===== config.mk =====
export PLATFORM = ihp-sg13g2
export DESIGN_NAME = branch_ctrl
export DESIGN_NICKNAME = d
export VERILOG_FILES = /design/src/rtl/core_pkg.sv /design/src/rtl/branch_cmp.sv /design/src/rtl/branch_ctrl.sv
export SDC_FILE = /design/constraint.sdc
export NUM_CORES = 1
export LEC_CHECK = 0
export BUFFER_PORTS_ARGS = -buffer_cell sg13g2_buf_2
export CORE_MARGIN = 30
export CORE_UTILIZATION = 40
export CTS_CLUSTER_DIAMETER = 40
export DETAILED_ROUTE_END_ITERATION = 12
export GPL_TIMING_DRIVEN = 0
export PLACE_DENSITY = 0.65
export SLEW_MARGIN = 10
export SYNTH_ARGS = -nofsm -noshare
export SYNTH_HDL_FRONTEND = slang
export SYNTH_SLANG_ARGS = --single-unit

===== constraint.sdc =====
create_clock -name clk -period 6.4 [get_ports clk]
set_clock_uncertainty 0.1 [all_clocks]
set_input_delay 0 -clock clk [delete_from_list [all_inputs] [get_ports clk]]
set_output_delay 0 -clock clk [all_outputs]
set_load 0.03 [all_outputs]

===== src/rtl/core_pkg.sv =====
// Shared definitions for the branch sequencing logic.
//   XLEN_DEF   : default operand/PC width
//   F3_*       : RISC-V branch funct3 codes
//   br_state_t : branch_ctrl FSM state encoding
package core_pkg;

   localparam int XLEN_DEF = 32;

   localparam logic [2:0] F3_BEQ  = 3'b000;
   localparam logic [2:0] F3_BNE  = 3'b001;
   localparam logic [2:0] F3_BLT  = 3'b100;
   localparam logic [2:0] F3_BGE  = 3'b101;
   localparam logic [2:0] F3_BLTU = 3'b110;
   localparam logic [2:0] F3_BGEU = 3'b111;

   typedef enum logic [1:0] {
      ST_IDLE     = 2'd0,
      ST_WAIT_OPS = 2'd1,
      ST_RESOLVE  = 2'd2,
      ST_FLUSH    = 2'd3
   } br_state_t;

endpackage


===== src/rtl/branch_cmp.sv =====
// Combinational branch condition evaluator.
//   rd1, rd2 : operands
//   funct3   : branch condition code
//   taken    : condition holds
//   illegal  : reserved code (010/011); taken is forced low
module branch_cmp
   import core_pkg::*;
#(
   parameter int XLEN = XLEN_DEF
) (
   input  logic [XLEN-1:0] rd1,
   input  logic [XLEN-1:0] rd2,
   input  logic [2:0]      funct3,
   output logic            taken,
   output logic            illegal
);

   always_comb begin
      taken   = 1'b0;
      illegal = 1'b0;
      case (funct3)
         F3_BEQ:  taken = (rd1 == rd2);
         F3_BNE:  taken = (rd1 != rd2);
         F3_BLT:  taken = ($signed(rd1) <  $signed(rd2));
         F3_BGE:  taken = ($signed(rd1) >= $signed(rd2));
         F3_BLTU: taken = (rd1 <  rd2);
         F3_BGEU: taken = (rd1 >= rd2);
         default: illegal = 1'b1;
      endcase
   end

endmodule


===== src/rtl/branch_ctrl.sv =====
// Branch comparator sequencing controller.
//   clk, rst_n                      : clock, async active-low reset
//   br_valid/br_ready               : branch handshake from decode
//   br_funct3, br_pc, br_imm        : branch captured on accept
//   ops_ready, RD1, RD2             : operands from the hazard unit
//   kill                            : squash of a branch still waiting for operands
//   res_valid, BrRes, BrTarget      : result (BrRes/BrTarget hold between results)
//   PCSel, Flush, illegal           : redirect, younger-stage squash, reserved funct3
//   br_count, taken_count           : saturating statistics
//
// state    | meaning
// IDLE     | ready for a new branch
// WAIT_OPS | branch captured, waiting for RD1/RD2 (kill drops it)
// RESOLVE  | one-cycle result; redirect + flush start if taken
// FLUSH    | extra flush cycles after a taken branch
module branch_ctrl
   import core_pkg::*;
#(
   parameter int XLEN         = XLEN_DEF,
   parameter int FLUSH_CYCLES = 2,
   parameter int CNT_W        = 16
) (
   input  logic             clk,
   input  logic             rst_n,
   input  logic             br_valid,
   output logic             br_ready,
   input  logic [2:0]       br_funct3,
   input  logic [XLEN-1:0]  br_pc,
   input  logic [XLEN-1:0]  br_imm,
   input  logic             ops_ready,
   input  logic [XLEN-1:0]  RD1,
   input  logic [XLEN-1:0]  RD2,
   input  logic             kill,
   output logic             res_valid,
   output logic             BrRes,
   output logic             PCSel,
   output logic [XLEN-1:0]  BrTarget,
   output logic             Flush,
   output logic             illegal,
   output logic [CNT_W-1:0] br_count,
   output logic [CNT_W-1:0] taken_count
);

   localparam int FC_W = (FLUSH_CYCLES > 1) ? $clog2(FLUSH_CYCLES) : 1;

   br_state_t        state, state_nxt;
   logic [2:0]       funct3_q;
   logic [XLEN-1:0]  pc_q, imm_q;
   logic             illegal_q;
   logic [FC_W-1:0]  flush_cnt;
   logic             capture, resolve, flush_load;
   logic             cmp_taken, cmp_illegal;

   branch_cmp #(.XLEN(XLEN)) u_cmp (
      .rd1     (RD1),
      .rd2     (RD2),
      .funct3  (funct3_q),
      .taken   (cmp_taken),
      .illegal (cmp_illegal)
   );

   always_ff @(posedge clk or negedge rst_n) begin
      if (!rst_n) state <= ST_IDLE;
      else        state <= state_nxt;
   end

   always_comb begin
      state_nxt  = state;
      br_ready   = 1'b0;
      res_valid  = 1'b0;
      PCSel      = 1'b0;
      Flush      = 1'b0;
      illegal    = 1'b0;
      capture    = 1'b0;
      resolve    = 1'b0;
      flush_load = 1'b0;
      case (state)
         ST_IDLE: begin
            br_ready = 1'b1;
            if (br_valid) begin
               capture   = 1'b1;
               state_nxt = ST_WAIT_OPS;
            end
         end
         ST_WAIT_OPS: begin
            if (kill) begin
               state_nxt = ST_IDLE;
            end else if (ops_ready) begin
               resolve   = 1'b1;
               state_nxt = ST_RESOLVE;
            end
         end
         ST_RESOLVE: begin
            res_valid = 1'b1;
            illegal   = illegal_q;
            state_nxt = ST_IDLE;
            if (BrRes) begin
               PCSel      = 1'b1;
               Flush      = 1'b1;
               flush_load = 1'b1;
               if (FLUSH_CYCLES > 1) state_nxt = ST_FLUSH;
            end
         end
         ST_FLUSH: begin
            Flush = 1'b1;
            if (flush_cnt == FC_W'(1)) state_nxt = ST_IDLE;
         end
         default: state_nxt = ST_IDLE;
      endcase
   end

   always_ff @(posedge clk or negedge rst_n) begin
      if (!rst_n) begin
         funct3_q    <= '0;
         pc_q        <= '0;
         imm_q       <= '0;
         BrRes       <= 1'b0;
         BrTarget    <= '0;
         illegal_q   <= 1'b0;
         flush_cnt   <= '0;
         br_count    <= '0;
         taken_count <= '0;
      end else begin
         if (capture) begin
            funct3_q <= br_funct3;
            pc_q     <= br_pc;
            imm_q    <= br_imm;
         end
         if (resolve) begin
            BrRes     <= cmp_taken;
            BrTarget  <= pc_q + imm_q;
            illegal_q <= cmp_illegal;
         end
         // down-counter; FLUSH exits on terminal count 1
         if (flush_load)
            flush_cnt <= FC_W'(FLUSH_CYCLES - 1);
         else if (state == ST_FLUSH)
            flush_cnt <= flush_cnt - FC_W'(1);
         if (res_valid) begin
            if (br_count != '1) br_count <= br_count + CNT_W'(1);
            if (BrRes && (taken_count != '1)) taken_count <= taken_count + CNT_W'(1);
         end
      end
   end

endmodule


Yosys cells after proc, flatten, opt, wreduce, memory -nomap -nowiden
Index checks and enable logic that the tools add are counted.
{ "totals": {"ff_bits": 136, "elab_cells": 62, "mem_bits_rw": 0, "out_inout_bits": 70, "latch_bits": 0, "mem_count": 0, "in_bits": 136, "mem_bits_ro": 0} }
{ "classes": {"mux": 21, "n_div": 0, "n_mul": 0, "eq_ne": 15, "n_reduce_logical": 8, "addsub": 4, "shift": 0, "bitwise_logic": 0, "magnitude_cmp": 4} }
{ "ops": {"columns": ["operator", "count"], "rows": [
  ["$ge 32x32->1", 2],
  ["$lt 32x32->1", 2],
  ["$add 16x1->16 const B", 2],
  ["$add 32x32->32", 1],
  ["$eq 32x32->1", 1],
  ["$ne 16x16->1 const B", 2],
  ["$ne 32x32->1", 1],
  ["$mux 1", 13],
  ["$eq 3x3->1 const B", 4],
  ["$mux 2", 5],
  ["$pmux 2 s4", 1],
  ["$pmux 1 s6", 1],
  ["$reduce_or 6->1", 1],
  ["$eq 2x2->1 const B", 2],
  ["$ne 2x2->1 const B", 2],
  ["$reduce_and 2->1", 2],
  ["$eq 3x1->1 const B", 1],
  ["$logic_not 3->1", 1],
  ["$ne 3x3->1 const B", 1],
  ["$reduce_and 3->1", 1],
  ["$eq 2x1->1 const B", 1],
  ["$logic_not 2->1", 1],
  ["$pmux 1 s2", 1],
  ["$reduce_bool 2->1", 1],
  ["2 further kinds", 2]
]} }

Longest topological paths before layout
Gate-level depths: netlist of the first run.
{ "logic_depth": {"word_depth": 3, "depth_mapped": 14, "ltp_nobuf": 12} }

By module
A second synthesis of the first run with hierarchy kept.
{ "hier_totals": {"hier_cells": 894, "area_unflattened_um2": 14694.4} }
{ "by_module_without_submodules": {"columns": ["module", "area_each_um2", "seq_area_each_um2", "instances", "cells_per_inst"], "rows": [
  ["branch_ctrl", 12457.4, 6662.5, 1, 666],
  ["branch_cmp", 2237.0, 0.0, 1, 228]
]} }

Worst setup path after synthesis of the first run
OpenSTA, ideal clock, no wires.
{ "synth_timing": {"path_type": "reg2reg", "from": "register imm_q[0]", "to": "register BrTarget[22]", "slack_ns": 4.343, "n_path_buf": 1, "setup_time_ns": 0.128, "path_stages_with_launch": 14, "arrival_ns": 1.829, "t_required_ns": 6.172, "path_cell_list": "dfrbpq_1 > a22oi_1 > o21ai_1 > a21oi_2 > a221oi_1 > or3_1 > buf_8 > a221oi_1 > nor3_2 > a21o_1 > o21ai_1 > a21o_1 > xnor2_1 > o21ai_1"} }
{ "synth_between": {"elab_chain_len": 1} }
{ "synth_rtl": {"columns": ["element", "line", "source"], "rows": [
  ["from (decl)", "branch_ctrl.sv:48", "logic [XLEN-1:0] pc_q, imm_q;"],
  ["from (signal assigned)", "branch_ctrl.sv:127", "imm_q <= br_imm;"],
  ["$add 32x32->32", "branch_ctrl.sv:131", "BrTarget <= pc_q + imm_q;"],
  ["to (signal assigned)", "branch_ctrl.sv:131", null],
  ["to (decl)", "branch_ctrl.sv:37", "output logic [XLEN-1:0] BrTarget,"]
]} }
Every way passes these cells.
A chain may end at the register's enable or synchronous reset.

Worst setup path in the final report of the first run
{ "layout_timing": {"from": "register imm_q[0]", "to": "register BrTarget[27]"} }
The elaborated chain is that of the path after synthesis.

==> run metrics, run 1 <==
Worst setup SP type flip-flop; Clock transition at path regs 30 ps; Synth top area share 0.470; syn_area_per_cell 16.8 um^2; most frequent cells in the layout buf_2, dfrbpq_1, buf_1; final period utilization 0.402; Die Ht 248 um; crit path capture type flip-flop; shortest period the worst path allows 2570 ps; Core Box Area 34,800 um^2; Post CTS Setup Buffer Count 0; sequential-to-total area share from yosys stat 0.470; power density cells 228 nW/um^2; ant diodes 0; Placed Cells 1,085; HP Class input pin to flip-flop; Ys Warns 1; CTS Buf Count 49; gp weighted congestion 0.590; # setup viols final 0; Die Span X 248 um; Max Buffers Root-to-Sink 3; fmax 0.389 GHz; WS Path Type flip-flop to flip-flop; final slew viol count 0; cell taking the most area after synthesis dfrbpq_1; synthesized instance count 841; #FFs+latches synth 136; n_taps 0; Ports 206; Netlist cell types 29; clock sink total 136; Vias/cell 5.84; Slew @ Worst Pin 407 ps; final hold vios 0; clk root buf buf_8; Post-route DRC 0; total power 0.00433 W; first-pass GRT wire length 52,300 um; Hold-fix buffers, CTS 69; first drt pass iteration count 4; Worst EP required 6530 ps; GRT Total Usage 0.0744; share of cells above drive strength 1 0.214; Non-Filler Instances 1,211; RSZ-0062 raised after global routing no; Synth Flop Type dfrbpq_1; CTS resizes 0; crit path DAT 2700 ps; largest fanout on the critical path 5; Synth area leaders dfrbpq_1, mux2_1, xnor2_1, o21ai_1, nand2_1; max-fanout violation count 1; CTS tree built; row cnt 49; routed via count 7,071; failing checks fanout limit; largest net degree at the start of global routing 17; Initial Utilization 0.408; maxcap violations 0; WL/cell 28.7 um; hpwl dp 27,400 um; GR Overflow Total 0; number of port buffers 205; status finished with violations; Clock Latency Late Sink 370 ps; Post-Route WL 34,800 um; Leakage 1140 nW; Mapped Nets 977; H-tree depth 5; number of global-route vias before repair 7,443; synthesized area 14,200 um^2; Routed Antenna Nets 0; initial antenna violation count 0; Peak VDD IR 0.00388 V; DRT iter0 DRCs 321; die area 61,600 um^2; nets 1,341; final setup TNS 0 ps; slew margin rel. 0.838; commonest non-fill, non-tap cell in the layout buf_2; area delta synth->final 34.0%
logic make-up (layout without fill, tap and decap cells):
logic type             after synthesis  in the layout  synth area share
XOR/XNOR                           107            107             0.110
flip-flops                         136            136             0.470
multiplexers                        70             70            0.0897
AND/OR/NAND/NOR                    300            300             0.185
AO/OA/AOI/OAI                      152            152             0.110
buffers and inverters               76            446            0.0357
state kept, by name, summed over array words and instances, names as in the netlist:
| name | cells |
|---|---|
| state | 2 |
| taken_count | 16 |
| imm_q | 32 |
| br_count | 16 |
| pc_q | 32 |
| BrTarget | 32 |
| funct3_q | 3 |
| BrRes | 1 |
| flush_cnt | 1 |
| illegal_q | 1 |
final cells by class:
class	count	area (um^2)
timing repair buffer	313	3270
clock inverter	8	43.5
sequential	136	6660
buffer	41	316
fill	1882	15800
clock buffer	49	1500
multi-input combinational	629	7000
inverter	35	191
metrics by stage:
stage               cell area [um^2]  hold WS (ps)  utilization  worst slack, ps
floorplan                      14200         -2.99            -             4340
global placement               16000          92.1        0.461             3910
detailed placement             16300          93.1        0.469             3840
CTS                            19000          36.6        0.546             3820
global route                   19000          46.0        0.546             3570
finish                         19000          40.3        0.546             3830
worst paths after layout:
| kind | startpoint | to | slack, ps | depth (start not counted) |
|---|---|---|---|---|
| setup / recovery | imm_q[0] | BrTarget[27] | 3830 | 13 |
| hold / removal | ops_ready | BrTarget[8] | 40 | 4 |
| setup reg to reg | imm_q[0] | BrTarget[27] | 3830 | 13 |
| hold reg to reg | BrTarget[24] | BrTarget[24] | 180 | 2 |
| max in group asynchronous | rst_n | BrTarget[30] | 5520 | 5 |
| min in group asynchronous | rst_n | imm_q[14] | 60 | 3 |
cell usage after synthesis, types with 20 or more instances:
cell	count
nor2b_1	21
xnor2_1	70
xor2_1	37
buf_1	39
a21oi_1	42
nor2_1	53
o21ai_1	68
nand2_1	76
nand2b_1	40
a221oi_1	20
dfrbpq_1	136
mux2_1	70
nand3_1	26
inv_1	35
nor3_1	26
routing by layer:
| layer | global-route usage | share of wire | up-vias | wire length (um) |
|---|---|---|---|---|
| Metal5 | 0 | 0 | - | 0 |
| Metal4 | 0.00112 | 0.024 | 0 | 835 |
| Metal3 | 0.121 | 0.45 | 113 | 15800 |
| Metal2 | 0.182 | 0.52 | 3215 | 18100 |
| Metal1 | - | - | 3743 | - |
power breakdown:
part / switching, W / internal [W] / total [W]
sequential: 0.000177 / 0.00161 / 0.00179
clock: 0.000308 / 0.000744 / 0.00105
combinational: 0.000793 / 0.000699 / 0.00149
critical path, cell delays in order, from the launching register on:
cell      delay, ps
dfrbpq_1        230
a22oi_1         110
o21ai_1         220
a21oi_2         120
a221oi_1        380
or3_1           220
buf_8            90
a221oi_1        130
nor3_2          210
a221oi_1        190
o21ai_1         140
a21oi_1         100
xnor2_1         100
o21ai_1          90
(Power assumes the default switching activity.)
==> run 2: changes to the inputs <==
--- a/config.mk
+++ b/config.mk
@@ -11,7 +11,7 @@
 export CTS_CLUSTER_DIAMETER = 40
 export DETAILED_ROUTE_END_ITERATION = 12
 export GPL_TIMING_DRIVEN = 0
-export PLACE_DENSITY = 0.65
+export PLACE_DENSITY = 0.67
 export SLEW_MARGIN = 10
 export SYNTH_ARGS = -nofsm -noshare
 export SYNTH_HDL_FRONTEND = slang
==> constraint.sdc (replaced) <==
create_clock -name clk -period 2.3 [get_ports clk]
set_clock_uncertainty 0.1 [all_clocks]
set_input_delay 0 -clock clk [delete_from_list [all_inputs] [get_ports clk]]
set_output_delay 0 -clock clk [all_outputs]
set_load 0.03 [all_outputs]
==> run metrics, run 2 (synthesis gave the netlist of run 1 again) <==
status finished with violations; failing checks fanout limit; Die Ht 248 um; RSZ-0062 raised after global routing yes; area delta synth->final 35.5%; pre-CTS WS -229 ps; nets 1,363; DRT iter0 DRCs 300; utilization after layout 0.552; die area 61,600 um^2; Post-route DRC 0; number of port buffers 205; Core Box Area 34,800 um^2; shortest period the worst path allows 2280 ps; power density cells 643 nW/um^2; gp weighted congestion 0.594; Slew @ Worst Pin 344 ps; WL/cell 29.0 um; number of global-route vias before repair 7,512; Max Buffers Root-to-Sink 3; most frequent cells in the layout buf_2, dfrbpq_1, buf_1; # setup viols final 0; WS Path Type flip-flop to flip-flop; Clock Latency Late Sink 380 ps; Leakage 1130 nW; fin area 19,200 um^2; final hold vios 0; max-fanout violation count 1; CTS Buf Count 49; WHS 36.4 ps; Placed Area 16,300 um^2; GRT Total Usage 0.0753; largest fanout on the critical path 4; first drt pass iteration count 4; slew margin rel. 0.863; fmax 0.439 GHz; Vias/cell 5.86; critical path's slowest cell dfrbpq_2; largest net degree at the start of global routing 17; crit path cell chain a22oi_1, o21ai_1, a21oi_2, a221oi_1, buf_2, or3_1, buf_8, a221oi_1, buf_2, nor3_2, a221oi_1, buf_2, o21ai_1, a21oi_1, xnor2_1, o21ai_1; row cnt 49; HP Class input pin to flip-flop; CP max stage delay 200 ps; CTS tree built; Final Worst Setup Slack 22.7 ps; Ports 206; first-pass GRT wire length 52,800 um; Peak VDD IR 0.00721 V; Post-Route WL 35,800 um; Regs by FF count BrTarget: 32 flops, imm_q: 32 flops, pc_q: 32 flops; crit path DAT 2420 ps; Worst setup SP type flip-flop; final period utilization 0.990; crit path capture type flip-flop; commonest non-fill, non-tap cell in the layout buf_2; n_taps 0; Worst EP required 2440 ps; clock sink total 136; initial antenna violation count 0; Die Span X 248 um; routed via count 7,220; GR Overflow Total 0; Initial Utilization 0.408; ant diodes 0; total power 0.0123 W; R2R Setup Slk 20 ps; H-tree depth 5; Clock transition at path regs 30 ps; final slew viol count 0; clk root buf buf_8; Routed Antenna Nets 0; maxcap violations 0; hpwl dp 27,900 um; share of cells above drive strength 1 0.218
run 2: cell types whose count changed in the layout (fill, tap and decap cells not counted), sizes merged:
cell	delta
buf	+20
dlygate4sd3	+2
run 2: cell type report:
cell class | count | area (um^2)
clock inverter | 8 | 43.5
timing repair buffer | 335 | 3450
fill | 1888 | 15600
clock buffer | 49 | 1500
sequential | 136 | 6670
multi-input combinational | 629 | 7010
inverter | 35 | 191
buffer | 41 | 316
run 2: routing by layer:
| layer | GRT usage | up-vias | wire length (um) |
|---|---|---|---|
| Metal1 | - | 3793 | - |
| Metal4 | 0.00141 | 2 | 699 |
| Metal3 | 0.123 | 136 | 16200 |
| Metal5 | 0 | - | 2 |
| Metal2 | 0.183 | 3289 | 18900 |
run 2: what timing repair did:
item,4_1_cts,5_1_grt
pin swaps,3,19
hold endpoints to repair,70,0
gates resized for setup,0,6
hold buffers,71,0
setup buffers,6,16
endpoints found under the setup margin,10,13
run 2: worst paths after layout:
kind | start | end | cells after the start
min in group asynchronous | rst_n | imm_q[14] | 3
hold reg to reg | BrTarget[5] | BrTarget[5] | 2
setup reg to reg | pc_q[0] | BrTarget[27] | 16
setup / recovery | pc_q[0] | BrTarget[27] | 16
hold / removal | ops_ready | BrTarget[8] | 4
max in group asynchronous | rst_n | BrTarget[29] | 5
run 2: metrics by stage:
step,setup TNS [ps],instances
floorplan,0,841
global placement,-973,1046
detailed placement,-1360,1083
CTS,0,1217
global route,-318,1233
finish,0,1233
run 2: power breakdown:
group | internal, W | switching (W)
sequential | 0.00449 | 0.000501
combinational | 0.00208 | 0.00233
clock | 0.00207 | 0.000862
total | 0.00865 | 0.00370
run 2: critical path, delay by kind of cell (launching register included):
family | cells | cell delay [ps]
xor+xnor | 1 | 110
buf+inv | 4 | 460
flops | 1 | 200
simple gates | 2 | 230
compound gates | 9 | 1050
==> run 3: changes to the inputs <==
--- a/config.mk
+++ b/config.mk
@@ -6,12 +6,13 @@
 export NUM_CORES = 1
 export LEC_CHECK = 0
 export BUFFER_PORTS_ARGS = -buffer_cell sg13g2_buf_2
+export CORE_ASPECT_RATIO = 1.75
 export CORE_MARGIN = 30
-export CORE_UTILIZATION = 40
+export CORE_UTILIZATION = 50
 export CTS_CLUSTER_DIAMETER = 40
 export DETAILED_ROUTE_END_ITERATION = 12
 export GPL_TIMING_DRIVEN = 0
-export PLACE_DENSITY = 0.67
+export PLACE_DENSITY = 0.81
 export SLEW_MARGIN = 10
 export SYNTH_ARGS = -nofsm -noshare
 export SYNTH_HDL_FRONTEND = slang
==> run metrics, run 3 (synthesis gave the netlist of run 1 again) <==
n_taps 0; max-fanout violation count 1; logic gate share of total power 0.355; largest fanout on the critical path 5; Vias/cell 6.14; ant diodes 0; GR Overflow Total 0; Sw Pwr 0.00371 W; Ports 206; Metal4 wire len 2480 um; failing checks fanout limit; Die Span X 187 um; row cnt 58; Slew @ Worst Pin 327 ps; WHS 17.5 ps; Metal2 Wirelength 20,000 um; Worst EP required 2440 ps; Internal Power 0.00860 W; clock sink total 136; number of port buffers 205; power density cells 642 nW/um^2; switching share of power 0.301; area delta synth->final 35.2%; final hold vios 0; Fillers 1,197; CP Launch Point imm_q[0]; fin area 19,200 um^2; Max Buffers Root-to-Sink 3; nets 1,359; Routed Antenna Nets 0; CTS Buf Count 49; H-tree depth 5; crit path capture type flip-flop; Worst setup SP type flip-flop; Leakage 716 nW; Placed Area 16,300 um^2; maxcap violations 0; routed via count 7,543; RSZ-0062 raised after global routing yes; FF-to-FF path depth 16; final setup TNS 0 ps; Core Box Area 27,800 um^2; share of cells above drive strength 1 0.219; HP Class input pin to flip-flop; clk root buf buf_8; pre-CTS WS -191 ps; number of global-route vias before repair 7,402; first-pass GRT wire length 55,200 um; reg2reg start imm_q[0]; hpwl dp 27,800 um; WS Path Type flip-flop to flip-flop; gp weighted congestion 0.577; largest net degree at the start of global routing 17; Clock power frac 0.240; # setup viols final 0; Placed Cells 1,084; initial antenna violation count 0; crit path DAT 2400 ps; DRT iter0 DRCs 449; WL/cell 30.4 um; Sequential Power Share 0.405; R2R Setup Slk 40 ps; Final Worst Setup Slack 39.4 ps; most frequent cells in the layout buf_2, dfrbpq_1, buf_1; reg2reg end BrTarget[23]; worst setup path end BrTarget[23]; Regs by FF count BrTarget: 32 flops, imm_q: 32 flops, pc_q: 32 flops; Metal3 WL 14,900 um; commonest non-fill, non-tap cell in the layout buf_2; Peak VDD IR 0.00893 V; status finished with violations; CTS tree built; fmax 0.442 GHz; slew margin rel. 0.870; Clock transition at path regs 30 ps; shortest period the worst path allows 2260 ps; Post-Route WL 37,400 um; Non-Filler Instances 1,229; final period utilization 0.983; Post-route DRC 0; Initial Utilization 0.510; final slew viol count 0; die area 52,900 um^2; Clock Latency Late Sink 370 ps; GRT Total Usage 0.0920; Die Ht 283 um; first drt pass iteration count 4
## run 3: changes by cell type in the layout (fill, tap and decap cells not counted)
cell   before  now
buf_1      94   90
## run 3: routing by layer
metal,GRT usage,share of wire,up-vias
Metal4,0.0105,0.066,2
Metal1,-,-,3779
Metal5,0,0.00054,-
Metal2,0.244,0.53,3457
Metal3,0.128,0.40,305
## run 3: power groups by stage
stage	clock, W	sequential [W]	combinational (W)
after detailed placement	0	0.00500	0.00408
final	0.00296	0.00498	0.00437
after CTS	0.00296	0.00498	0.00422
after global routing	0.00309	0.00507	0.00474
after global placement	0	0.00498	0.00393
after floorplan	0	0.00515	0.00280
## run 3: worst max-delay path: stages (launching register included)
cell and delay [ps]:
dfrbpq_2 190, a22oi_1 90, o21ai_1 100, buf_2 120, a21oi_2 60, a221oi_1 220, or3_1 160, buf_8 90
a221oi_1 100, nor3_2 200, buf_1 120, a21o_1 110, o21ai_1 80, a21o_1 160, buf_2 90, o21ai_1 40
nand3_1 80
## run 3: worst min path at each step
stage / endpoint / slack (ps) / startpoint / depth (start not counted)
finish: BrTarget[8] / 20 / ops_ready / 4
global route: pc_q[18] / 20 / br_valid / 5
CTS: pc_q[17] / 5 / br_valid / 5
detailed placement: imm_q[21] / 90 / br_imm[21] / 2
global placement: imm_q[21] / 90 / br_imm[21] / 2
floorplan: BrRes / -3 / rst_n / 0
## run 3: what timing repair did
item,in CTS,in global routing
hold buffers,71,0
gates resized for setup,1,7
setup buffers,2,15
pin swaps,3,13
endpoints found under the setup margin,10,10
endpoints found under the hold margin,69,0
## run 3: layout make-up
cell class                 count  area (um^2)  area share
clock inverter                 8         43.5     0.00227
timing repair buffer         331         3430       0.179
buffer                        41          316      0.0165
multi-input combinational    629         7010       0.366
inverter                      35          191     0.00994
sequential                   136         6670       0.348
clock buffer                  49         1500      0.0785
## run 3: per-stage QoR
stage                     total power (W)   util
final                              0.0123  0.690
after global routing               0.0129  0.690
after CTS                          0.0122  0.685
after detailed placement          0.00908  0.587
after global placement            0.00891  0.577
after floorplan                   0.00794      -
